==> src/rtl/lego_weight_load_seq.sv <==
// Weight-load / compute / drain sequencer for one systolic-array tile.
// Optional macro LEGO_SEQ_STALL_CNT_EN adds a saturating compute-stall counter.
module lego_weight_load_seq #(
    parameter int N_ROWS    = 16,
    parameter int ROW_W     = 128,
    parameter int N_COMPUTE = 32,
    parameter int N_DRAIN   = 31
) (
    input  logic                      clk,
    input  logic                      rst,
    input  logic                      start,
    input  logic                      w_valid,
    input  logic [ROW_W-1:0]          w_data,
    output logic                      w_ready,
    output logic                      w_load_en,
    output logic [$clog2(N_ROWS)-1:0] w_row_sel,
    output logic [ROW_W-1:0]          w_row_data,
    input  logic                      act_valid,
    output logic                      compute_en,
    output logic                      busy,
    output logic                      done,
    output logic [15:0]               stall_cycles
);

    localparam int SEL_W = $clog2(N_ROWS);
    localparam int CMP_W = $clog2(N_COMPUTE + 1);
    localparam int DRN_W = $clog2(N_DRAIN + 1);

    localparam logic [SEL_W-1:0] LAST_ROW  = SEL_W'(N_ROWS - 1);
    localparam logic [CMP_W-1:0] LAST_CMP  = CMP_W'(N_COMPUTE - 1);
    localparam logic [DRN_W-1:0] LAST_DRN  = DRN_W'(N_DRAIN - 1);

    typedef enum logic [2:0] {
        S_IDLE,
        S_LOAD,
        S_COMPUTE,
        S_DRAIN,
        S_DONE
    } state_e;

    state_e             state_q, state_d;
    logic [SEL_W-1:0]   row_cnt_q, row_cnt_d;
    logic [CMP_W-1:0]   cmp_cnt_q, cmp_cnt_d;
    logic [DRN_W-1:0]   drn_cnt_q, drn_cnt_d;
    logic               load_en_q;
    logic [SEL_W-1:0]   row_sel_q;
    logic [ROW_W-1:0]   row_data_q;
    logic               accept;
    logic               start_accept;

    assign accept       = w_valid && (state_q == S_LOAD);
    assign start_accept = start && (state_q == S_IDLE);

    always_ff @(posedge clk) begin
        if (rst) begin
            state_q    <= S_IDLE;
            row_cnt_q  <= '0;
            cmp_cnt_q  <= '0;
            drn_cnt_q  <= '0;
            load_en_q  <= 1'b0;
            row_sel_q  <= '0;
            row_data_q <= '0;
        end else begin
            state_q   <= state_d;
            row_cnt_q <= row_cnt_d;
            cmp_cnt_q <= cmp_cnt_d;
            drn_cnt_q <= drn_cnt_d;
            load_en_q <= accept;
            // Row index and data are captured together so the array sees a consistent write.
            if (accept) begin
                row_sel_q  <= row_cnt_q;
                row_data_q <= w_data;
            end
        end
    end

    always_comb begin
        state_d    = state_q;
        row_cnt_d  = row_cnt_q;
        cmp_cnt_d  = cmp_cnt_q;
        drn_cnt_d  = drn_cnt_q;
        w_ready    = 1'b0;
        compute_en = 1'b0;
        done       = 1'b0;
        case (state_q)
            S_IDLE: begin
                if (start) begin
                    state_d   = S_LOAD;
                    row_cnt_d = '0;
                    cmp_cnt_d = '0;
                    drn_cnt_d = '0;
                end
            end
            S_LOAD: begin
                w_ready = 1'b1;
                if (w_valid) begin
                    if (row_cnt_q == LAST_ROW) begin
                        state_d = S_COMPUTE;
                    end else begin
                        row_cnt_d = row_cnt_q + 1'b1;
                    end
                end
            end
            S_COMPUTE: begin
                compute_en = act_valid;
                if (act_valid) begin
                    if (cmp_cnt_q == LAST_CMP) begin
                        state_d = S_DRAIN;
                    end else begin
                        cmp_cnt_d = cmp_cnt_q + 1'b1;
                    end
                end
            end
            S_DRAIN: begin
                if (drn_cnt_q == LAST_DRN) begin
                    state_d = S_DONE;
                end else begin
                    drn_cnt_d = drn_cnt_q + 1'b1;
                end
            end
            S_DONE: begin
                done    = 1'b1;
                state_d = S_IDLE;
            end
            default: state_d = S_IDLE;
        endcase
    end

    assign busy       = (state_q != S_IDLE);
    assign w_load_en  = load_en_q;
    assign w_row_sel  = row_sel_q;
    assign w_row_data = row_data_q;

`ifdef LEGO_SEQ_STALL_CNT_EN
    logic [15:0] stall_q;

    always_ff @(posedge clk) begin
        if (rst) begin
            stall_q <= '0;
        end else if (start_accept) begin
            stall_q <= '0;
        end else if ((state_q == S_COMPUTE) && !act_valid && (stall_q != 16'hFFFF)) begin
            stall_q <= stall_q + 16'd1;
        end
    end

    assign stall_cycles = stall_q;
`else
    logic unused_start_accept;
    assign unused_start_accept = start_accept;
    assign stall_cycles        = 16'd0;
`endif

endmodule

==> config.mk <==
export PLATFORM = ihp-sg13g2
export DESIGN_NAME = lego_weight_load_seq
export DESIGN_NICKNAME = d
export VERILOG_FILES = /design/src/rtl/lego_weight_load_seq.sv
export SDC_FILE = /design/constraint.sdc
export NUM_CORES = 1
export LEC_CHECK = 0
export ABC_AREA = 1
export BUFFER_PORTS_ARGS = -buffer_cell sg13g2_buf_4
export CORE_AREA = 20 20 180 342
export DETAILED_ROUTE_END_ITERATION = 12
export DIE_AREA = 0 0 200 362
export MAX_ROUTING_LAYER = Metal4
export PLACE_DENSITY = 0.48
export REMOVE_ABC_BUFFERS = 1
export SYNTH_ARGS = -nofsm -noshare
export SYNTH_HDL_FRONTEND = slang
export SYNTH_SLANG_ARGS = --single-unit
==> constraint.sdc <==
create_clock -name clk -period 0.9 [get_ports clk]
set_input_delay 0.18 -clock clk [delete_from_list [all_inputs] [get_ports clk]]
set_output_delay 0.18 -clock clk [all_outputs]
set_load 0.05 [all_outputs]
### Word level (Yosys, flattened, before mapping)

Cells that the tools add are included.

| storage, ports and cells | value |
|---|---|
| flip-flop bits (word level) | 151 |
| word-level logic and storage cells | 57 |
| output and inout port bits | 153 |
| input port bits | 133 |

| cells by class | value |
|---|---|
| $add $sub $neg | 3 |
| reductions and logical operators | 10 |
| equality and inequality tests | 16 |
| muxes and demuxes | 21 |

Operators by type and width:

| operator | count |
|---|---|
| $mux W3 | 6 |
| $mux W6 | 3 |
| $ne A2 B2 Y1 const B | 8 |
| $mux W4 | 3 |
| $pmux W3 S4 | 1 |
| $pmux W6 S2 | 1 |
| $mux W5 | 2 |
| $pmux W5 S2 | 1 |
| $pmux W4 S2 | 1 |
| $reduce_and A4 Y1 | 2 |
| $add A6 B1 Y6 const B | 1 |
| $eq A3 B2 Y1 const B | 2 |
| $eq A6 B5 Y1 const B | 1 |
| $reduce_and A6 Y1 | 1 |
| $reduce_bool A2 Y1 | 3 |
| $add A5 B1 Y5 const B | 1 |
| $eq A5 B5 Y1 const B | 1 |
| $add A4 B1 Y4 const B | 1 |
| $eq A4 B4 Y1 const B | 1 |
| $eq A3 B1 Y1 const B | 1 |
| $eq A3 B3 Y1 const B | 1 |
| $logic_not A3 Y1 | 1 |
| $mux W1 | 3 |
| $reduce_and A3 Y1 | 1 |
| other kinds (3) | 3 |

### Longest topological paths before layout

Gate-level depths: netlist of the first run.

| logic depth | value |
|---|---|
| depth after elaboration | 4 |
| depth in mapped cells | 10 |

### Worst setup path after synthesis of the first run

No wires, ideal clock.

| timing path | value |
|---|---|
| kind | flip-flop to flip-flop |
| from | reg state_q[0] |
| to | reg row_sel_q[0] (netlist: w_row_sel[0]) |
| library setup time | 0.126 ns |
| required time | 0.774 ns |
| buffers on the path | 3 |
| cell stages (with the launch flop) | 10 |
| period minus slack after synthesis | 1.240 ns |
| arrival time | 1.115 ns |
| path slack | -0.340 ns |
| cell sequence | dfrbpq_1 -> inv_4 -> nor3_2 -> inv_4 -> nor2_2 -> buf_8 -> buf_16 -> buf_8 -> nor2_1 -> nor3_2 |

| between the ends | value |
|---|---|
| longest elaborated chain between the ends | 2 |

Ends and longest elaborated chain:

| what | line | RTL |
|---|---|---|
| from (decl) | 41 | `state_e state_q, state_d;` |
| from (signal assigned) | 64 | `state_q <= state_d;` |
| $eq A3 B1 Y1 | 51 | `assign accept = w_valid && (state_q == S_LOAD);` |
| $logic_and A1 B1 Y1 | 51 |  |
| to (signal assigned) | 71 | `row_sel_q <= row_cnt_q;` |
| to (decl) | 46 | `logic [SEL_W-1:0] row_sel_q;` |

Every way passes these cells.
A chain may end at the register's enable or synchronous reset.

### Worst setup path in the final report of the first run

| timing path | value |
|---|---|
| from | reg state_q[0] |
| to | out compute_en |

| between the ends | value |
|---|---|
| longest elaborated chain between the ends | 2 |

Ends and longest elaborated chain:

| what | line | RTL |
|---|---|---|
| $eq A3 B2 Y1 | 85 | `case (state_q)` |
| $mux W1 | 85 |  |
| to (decl) | 19 | `output logic compute_en,` |

Every way passes these cells.

==> results of run 1 <==
==> cell usage after synthesis (7+ instances only) <==
library cell | n | area share, %
sg13g2_a21oi_1 | 147 | 11
sg13g2_buf_1 | 18 | 1.0
sg13g2_buf_2 | 15 | 1.1
sg13g2_buf_8 | 28 | 5.2
sg13g2_dfrbpq_1 | 151 | 59
sg13g2_inv_1 | 150 | 6.5
sg13g2_nand2_1 | 26 | 1.5
sg13g2_nand3_1 | 7 | 0.50
sg13g2_nor2_1 | 19 | 1.1
sg13g2_o21ai_1 | 137 | 9.8
==> worst max-delay path, cell delays in order (launching register included) <==
cell and delay [ps]:
sg13g2_dfrbpq_2 180, sg13g2_buf_8 70, sg13g2_nor2_2 90, sg13g2_nand2_2 100, sg13g2_inv_4 40, sg13g2_nand2_2 50, sg13g2_buf_2 80, sg13g2_inv_2 30
sg13g2_buf_8 80
==> logic make-up after synthesis <==
kind of cell | after synthesis
AOI/OAI and AO/OA | 286
xor gates and xnor gates | 1
buffers and inverters | 217
DFF | 151
other | 2
and+or+nand+nor | 83
==> cell type report <==
| class | count | area share [%] |
|---|---|---|
| Clock inverter | 9 | 0.227 |
| Sequential cell | 151 | 34.3 |
| Tie cell | 167 | 5.62 |
| Clock buffer | 49 | 10.3 |
| Inverter | 154 | 4.05 |
| Timing Repair Buffer | 430 | 29.5 |
| Multi-Input combinational cell | 370 | 16.0 |
==> per-stage QoR <==
step                      utilization (%)  std cells  cell area [µm²]
after floorplan                         -        842            12800
after global placement               36.7       1242            18600
after global routing                 42.5       1330            21600
after detailed placement             36.7       1242            18600
after CTS                            42.0       1314            21300
final                                42.5       1330            21600
==> worst min-delay path by stage <==
stage,start,endpoint,cells past startpoint
global route,w_data[102],w_row_data[102],3
floorplan,rst,cmp_cnt_q[1],1
detailed placement,cmp_cnt_q[5],cmp_cnt_q[5],1
finish,w_data[14],w_row_data[14],3
global placement,cmp_cnt_q[5],cmp_cnt_q[5],1
CTS,w_data[127],w_row_data[127],3
==> state kept, by name (all words and copies together) (netlist names) <==
register	count
state_q	3
w_row_data	128
cmp_cnt_q	6
w_row_sel	4
w_load_en	1
row_cnt_q	4
drn_cnt_q	5
==> report_power, final <==
group / internal (mW) / switching [mW]
combinational: 3.40 / 4.29
clock: 7.91 / 2.83
sequential: 10.8 / 0.468
total: 22.2 / 7.59
==> routing by layer <==
metal,track usage (%),routed length [µm],vias to the layer above
Metal1,-,-,3515
Metal2,15.9,18500,2557
Metal3,8.80,13000,39
Metal4,0,362,0
Metal5,-,0,-
==> timing repair <==
action | 4_1_cts | 5_1_grt
gates resized for setup | 58 | 12
setup buffers | 14 | 10
setup endpoints to repair | 154 | 155
endpoints found under the hold margin | 0 | 11
gates cloned | 0 | 0
hold buffers | 0 | 11
pin swaps | 15 | 15
==> run summary, run 1 <==
===============================================================================
Pins over their fanout limit                                                  1
Highest-count cells in the layout ignoring fill and taps           sg13g2_buf_4 (267), sg13g2_inv_1 (152), sg13g2_tiehi (151)
Cts bufs inserted                                                            49
Standard-cell row count                                                      84
CP Launch Type                                                         register
Fillers                                                                    3157
Synthesized flop and latch total                                            151
GRT Util Overall                                                          8.27%
Register Area                                                       0.00740 mm²
Destination of the worst register-to-register timing path          w_row_data[118]
Layout net count                                                           1456
Number of cells on the worst reg-to-reg path                                 11
Buffer levels on the longest clock path                                       3
Worst setup margin                                                      -298 ps
Worst setup path startpoint                                          state_q[0]
Antenna violations before repair                                              0
Path class of the lowest-slack min-delay path                      input port to register
Most common cell after layout, fill and taps aside                 sg13g2_buf_4
Number of endpoints with negative hold slack in the final report              0
Peak supply drop                                                        19.8 mV
Clock Pin Slew Worst Setup and Hold Paths                                 20 ps
DRC violations left                                                           0
Share of layout cells above drive strength 1                              34.0%
Main combinational cell family by area after synthesis             compound AO/OA/AOI/OAI gates
Pins Over Slew Limit                                                          0
Detailed-route wire length per cell                                     24.0 µm
Antenna diode instance count                                                  0
Highest Clock Rate                                                      835 MHz
Worst-skew pair later-pin latency                                        300 ps
Complex-gate fraction of the synthesized area                             20.6%
Vias after detailed routing                                                6111
Worst Clk Skew                                                          3.04 ps
Share of the yosys chip area belonging to registers                       58.6%
Die footprint                                                        0.0724 mm²
Most used flip-flop cell after synthesis                           sg13g2_dfrbpq_1
Worst hold slack                                                        47.2 ps
Top fanout value on the critical path                                         3
Largest net degree at the start of global routing                            17
Relative area change from synthesis to final layout                       70.8%
DRT iter0 DRCs                                                              208
Minimum clock period                                                    1200 ps
Violations in the final reports                                    max-fanout violations, negative setup slack
Footprint of the multi-input gates                                  0.00344 mm²
Number of ports placed on the die boundary                                  286
Netlist area before placement                                        0.0126 mm²
Maximum level of the CTS H-tree                                               5
Rel. slew slack                                                           92.0%
Critical path endpoint                                               compute_en
Data arrival time of the worst path                                     1020 ps
Placer congestion estimate                                                0.702
Element type at the critical path end                                output pin
Count of input and output buffers                                           269
Synth Area per Inst                                                    17.1 µm²
Final worst path period share                                              133%
CTS tree                                                                  built
Count of mapped cells out of synthesis                                      740
Initial cell density of the core                                          24.9%
Outcome                                                            finished, violations left
Post-synthesis share of cell area spent on xor and xnor gates            0.115%
Sinks on Clock Net                                                          151
Die Wd                                                                   200 µm
Place WS                                                                -300 ps
Overall power consumption                                               29.7 mW
Required time at the endpoint of the critical path                       720 ps
Total Neg Setup Slack                                                 -29130 ps
Slew at the pin closest to its max-slew limit                            200 ps
Antenna Nets Post-Route                                                       0
Area fraction in and, or, nand and nor cells after synthesis              5.79%
Routed wire length                                                      31.9 mm
Core footprint                                                       0.0508 mm²
Number of library cell types mapped by synthesis                             26
Share of cell area taken by muxes after synthesis                            0%
Worst reg2reg setup slack                                               -260 ps
Worst Path Class, Setup                                            register to output pin
Master cell of the clock root buffer                               sg13g2_buf_16
Vertical extent of the die                                               362 µm
Number of global-route vias before repair                                  6577
Setup repair after global routing missed its margin                        true
Yosys Warn Count                                                              1
Global-route wire length before repair                                  47.6 mm
TritonRoute pass-1 iters                                                      4
Tap cell instance count                                                       0
Worst reg2reg startpoint                                             state_q[0]
Power per unit of standard cell area                                1380 mW/mm²
Global route total overflow                                                   0
Finish-stage setup viols                                                    155
Max_cap viols                                                                 0
Detailed placement HPWL                                                 26.0 mm
Drt via density                                                            4.59
Static power due to leakage                                             2010 nW
===============================================================================
No activity file was read; power rests on OpenSTA's default activity.
==> run 2, diff against run 1 <==
Settings changed: SKIP_CTS_REPAIR_TIMING set to 1.
==> run summary, run 2 (synthesis results as in run 1) <==
===============================================================================
Outcome                                                            finished, violations left
Violations in the final reports                                    max-fanout violations, negative setup slack
DRC violations left                                                           0
GRT Util Overall                                                          8.18%
Combinational power share                                                 25.8%
Worst setup margin                                                      -333 ps
Buffer levels on the longest clock path                                       3
Maximum level of the CTS H-tree                                               5
Largest net degree at the start of global routing                            17
Worst Path Class, Setup                                            register to output pin
Endpoint of the worst hold-timing path                             w_row_data[14]
Detailed placement HPWL                                                 26.0 mm
Global-route wire length before repair                                  47.0 mm
Required time at the endpoint of the critical path                       720 ps
Die Wd                                                                   200 µm
Element type at the critical path end                                output pin
Worst reg2reg startpoint                                             state_q[0]
TritonRoute pass-1 iters                                                      4
Tap cell instance count                                                       0
Detailed-route wire length per cell                                     24.0 µm
Final worst path period share                                              137%
Path class of the lowest-slack min-delay path                      input port to register
Clock power share                                                         36.1%
Routed wire length                                                      31.9 mm
Antenna diode instance count                                                  0
Hold-critical path depth                                                      3
Pins Over Slew Limit                                                          0
Minimum clock period                                                    1230 ps
Antenna Nets Post-Route                                                       0
Area of placed instances                                             0.0186 mm²
Core footprint                                                       0.0508 mm²
Net load switching power                                                7.56 mW
Vias after detailed routing                                                6088
Placed cells                                                               1242
Post-Layout Cell Count                                                     1328
Max_cap viols                                                                 0
Pins over their fanout limit                                                  1
Rel. slew slack                                                           92.4%
Cts bufs inserted                                                            49
Finished Cell Area                                                   0.0216 mm²
Share of layout cells above drive strength 1                              33.6%
CTS tree                                                                  built
Destination of the worst register-to-register timing path          w_row_data[78]
Top fanout value on the critical path                                         4
Number of cells on the worst reg-to-reg path                                 11
Die footprint                                                        0.0724 mm²
Finish-stage setup viols                                                    155
Initial cell density of the core                                          24.9%
Switching power share of the total                                        25.5%
Placer congestion estimate                                                0.702
Highest-count cells in the layout ignoring fill and taps           sg13g2_buf_4 (269), sg13g2_inv_1 (153), sg13g2_tiehi (151)
Standard-cell row count                                                      84
Highest Clock Rate                                                      811 MHz
Clock Pin Slew Worst Setup and Hold Paths                                 20 ps
Data arrival time of the worst path                                     1050 ps
Layout net count                                                           1454
Antenna violations before repair                                              0
Sinks on Clock Net                                                          151
CP Launch Type                                                         register
Worst reg2reg setup slack                                               -300 ps
Worst hold slack                                                        47.6 ps
Slew at the pin closest to its max-slew limit                            191 ps
Vertical extent of the die                                               362 µm
Relative area change from synthesis to final layout                       70.7%
Peak supply drop                                                        19.0 mV
Flip-flop count of the largest register after layout                        128
Global route total overflow                                                   0
DRT iter0 DRCs                                                              167
Number of endpoints with negative hold slack in the final report              0
Most common cell after layout, fill and taps aside                 sg13g2_buf_4
Setup repair after global routing missed its margin                        true
Internal power of the cells                                             22.1 mW
Static power due to leakage                                             2010 nW
Total Neg Setup Slack                                                 -36710 ps
Drt via density                                                            4.58
Hold Path Origin                                                     w_data[14]
Portion of total power attributed to sequential cells                     38.1%
Count of input and output buffers                                           269
Number of global-route vias before repair                                  6500
Worst Clk Skew                                                          2.90 ps
Master cell of the clock root buffer                               sg13g2_buf_16
Final core occ                                                            42.5%
Worst-skew pair later-pin latency                                        290 ps
Power per unit of standard cell area                                1380 mW/mm²
Number of ports placed on the die boundary                                  286
===============================================================================
[run 2: power by group through the flow]
stage / clock network (mW) / logic (mW) / registers (mW)
3_3_place_gp: 0 / 7.15 / 11.4
2_1_floorplan: 0 / 1.74 / 12.7
6_report: 10.7 / 7.66 / 11.3
3_5_place_dp: 0 / 7.15 / 11.4
4_1_cts: 11.0 / 7.17 / 11.3
5_1_grt: 11.3 / 8.21 / 11.4
[run 2: metal layers]
metal   global-route usage [%]  wire length [µm]  up-vias
Metal4                       0               278        0
Metal3                    8.77             13000       43
Metal2                    15.6             18700     2539
Metal1                       -                 -     3506
Metal5                       -                 0        -
[run 2: layout make-up]
type	count	area (µm²)
clock buffer	49	2220
clock inverter	9	49.0
fill	3170	29200
inverter	154	871
multi-input combinational	370	3430
sequential	151	7400
tie	167	1210
timing repair buffer	428	6380
[run 2: how the worst max path moves through the flow]
stage	to	depth (start not counted)	from
2_1_floorplan	w_row_data[0]	5	state_q[0]
3_3_place_gp	w_row_data[39]	9	state_q[0]
3_5_place_dp	w_row_data[118]	8	state_q[2]
4_1_cts	compute_en	8	state_q[0]
5_1_grt	compute_en	8	state_q[0]
6_report	compute_en	8	state_q[0]
[run 2: worst max-delay path, cell delays in order, from the launching register on]
cell             delay, ps
sg13g2_dfrbpq_2        180
sg13g2_buf_8            70
sg13g2_nor2_2          110
sg13g2_nand2_2         120
sg13g2_inv_4            40
sg13g2_nand2_2          50
sg13g2_buf_2            80
sg13g2_inv_2            30
sg13g2_buf_8            80
[run 2: stage by stage]
step           worst slack (ps)  power, mW
2_1_floorplan             -2910       14.4
6_report                   -333       29.7
4_1_cts                    -489       29.5
5_1_grt                    -440       30.9
3_5_place_dp               -300       18.5
3_3_place_gp               -296       18.5
==> run 3, diff against run 2 <==
Settings changed: PLACE_DENSITY 0.48 to 0.51, REMOVE_ABC_BUFFERS 1 to unset.
==> run summary, run 3 (synthesis results as in run 1) <==
===============================================================================
Sequence of cells on the critical path                             buf_8 > nor2_2 > nand2_2 > inv_4 > nand2_2 > buf_2 > inv_2 > buf_8
Placer congestion estimate                                                0.666
Drt via density                                                            4.66
Antenna violations before repair                                              0
Worst Clk Skew                                                          7.03 ps
Tap cell instance count                                                       0
Rel. slew slack                                                           92.1%
Data arrival time of the worst path                                     1060 ps
Routing layer with the top usage in global route                         Metal2
Highest-count cells in the layout ignoring fill and taps           sg13g2_buf_4 (265), sg13g2_inv_1 (152), sg13g2_tiehi (151)
Flip-flop count of the largest register after layout                        128
Number of ports placed on the die boundary                                  286
TritonRoute pass-1 iters                                                      4
Metal3 demand-to-capacity share in global routing                         9.58%
GRT Util Overall                                                          8.12%
Cts bufs inserted                                                            49
Register Area                                                       0.00741 mm²
Layout net count                                                           1468
CP Launch Type                                                         register
Setup repair after global routing missed its margin                        true
Count of input and output buffers                                           269
Largest stage delay on the critical path                                 190 ps
Pins Over Slew Limit                                                          0
Pins over their fanout limit                                                  1
Global route total overflow                                                   0
Footprint of the multi-input gates                                  0.00350 mm²
Path class of the lowest-slack min-delay path                      input port to register
Required time at the endpoint of the critical path                       720 ps
Power per unit of standard cell area                                1360 mW/mm²
Max_cap viols                                                                 0
Element type at the critical path end                                output pin
Number of buffers and inverters on the critical path                          5
Largest net degree at the start of global routing                            17
Highest Clock Rate                                                      807 MHz
Area of placed instances                                             0.0184 mm²
Vertical extent of the die                                               362 µm
Global-route wire length before repair                                  47.1 mm
CP delay by family, top                                            buffers and inverters
Die footprint                                                        0.0724 mm²
Sinks on Clock Net                                                          151
Detailed placement HPWL                                                 25.9 mm
Master cell of the clock root buffer                               sg13g2_buf_16
Static power due to leakage                                             1990 nW
Antenna diode instance count                                                  0
Worst reg2reg startpoint                                             state_q[0]
Standard-cell row count                                                      84
Clock Pin Slew Worst Setup and Hold Paths                                 20 ps
Worst Path Class, Setup                                            register to output pin
DRC violations left                                                           0
CTS tree                                                                  built
Detailed-route wire length per cell                                     24.2 µm
Minimum clock period                                                    1240 ps
Initial cell density of the core                                          24.9%
Worst reg2reg setup slack                                               -270 ps
Slew at the pin closest to its max-slew limit                            197 ps
Top fanout value on the critical path                                         4
Outcome                                                            finished, violations left
Worst setup path startpoint                                          state_q[0]
WP depth                                                                      8
Finished Cell Area                                                   0.0229 mm²
Die Wd                                                                   200 µm
Antenna Nets Post-Route                                                       0
Worst setup margin                                                      -339 ps
Metal2 layer usage reported by global route                               14.4%
Relative area change from synthesis to final layout                       81.1%
Fillers                                                                    2995
Final worst path period share                                              138%
Most common cell after layout, fill and taps aside                 sg13g2_buf_4
Worst-skew pair later-pin latency                                        300 ps
Number of endpoints with negative hold slack in the final report              0
Number of cells on the worst reg-to-reg path                                 12
Worst hold slack                                                        47.6 ps
Violations in the final reports                                    max-fanout violations, negative setup slack
Number of global-route vias before repair                                  6652
Maximum level of the CTS H-tree                                               5
Vias after detailed routing                                                6264
Core footprint                                                       0.0508 mm²
DRT iter0 DRCs                                                              197
Share of layout cells above drive strength 1                              35.9%
Finish-stage setup viols                                                    155
Routed wire length                                                      32.5 mm
Critical path endpoint                                               compute_en
Total Neg Setup Slack                                                 -28890 ps
Peak supply drop                                                        15.8 mV
Post-Layout Cell Count                                                     1343
Destination of the worst register-to-register timing path          row_cnt_q[0]
Buffer levels on the longest clock path                                       3
Placed cells                                                               1238
Max stage delay cell, worst path                                   sg13g2_dfrbpq_2
Metal4 track demand over resource                                            0%
===============================================================================
## run 3: where the power goes
group	total, mW	internal (mW)	switching [mW]
Combinational	9.07	4.49	4.58
Sequential	11.3	10.9	0.481
Clock	10.8	7.92	2.83
## run 3: final cells by class
| cell class | instances | share of cell area (%) |
|---|---|---|
| clock inverter | 9 | 0.214 |
| inverter | 154 | 3.90 |
| multi-input combinational | 370 | 15.3 |
| clock buffer | 50 | 9.75 |
| tie | 167 | 5.30 |
| sequential | 151 | 32.4 |
| timing repair buffer | 442 | 33.1 |
## run 3: stage by stage
step | util, % | power [mW] | setup slack [ps]
finish | 45.1 | 31.2 | -339
global placement | 36.2 | 18.3 | -235
floorplan | - | 15.6 | -326
CTS | 40.8 | 29.2 | -446
global route | 45.1 | 32.3 | -431
detailed placement | 36.3 | 18.3 | -275
## run 3: worst min-delay path by stage
stage / depth (start not counted) / end / startpoint / slack [ps]
after floorplan: 1 / cmp_cnt_q[5] / cmp_cnt_q[5] / 260
final: 3 / w_row_data[8] / w_data[8] / 50
after detailed placement: 1 / cmp_cnt_q[5] / cmp_cnt_q[5] / 270
after CTS: 3 / w_row_data[56] / w_data[56] / -10
after global routing: 3 / w_row_data[7] / w_data[7] / -1
after global placement: 1 / cmp_cnt_q[5] / cmp_cnt_q[5] / 270
## run 3: worst min-delay path, delay by kind of cell
family          cells  cell delay, ps
compound gates      1              40
buf+inv             2              90
## run 3: metal layers
metal | up-vias | wire length, µm
Metal5 | - | 0
Metal1 | 3528 | -
Metal2 | 2710 | 17800
Metal4 | 0 | 173
Metal3 | 26 | 14500
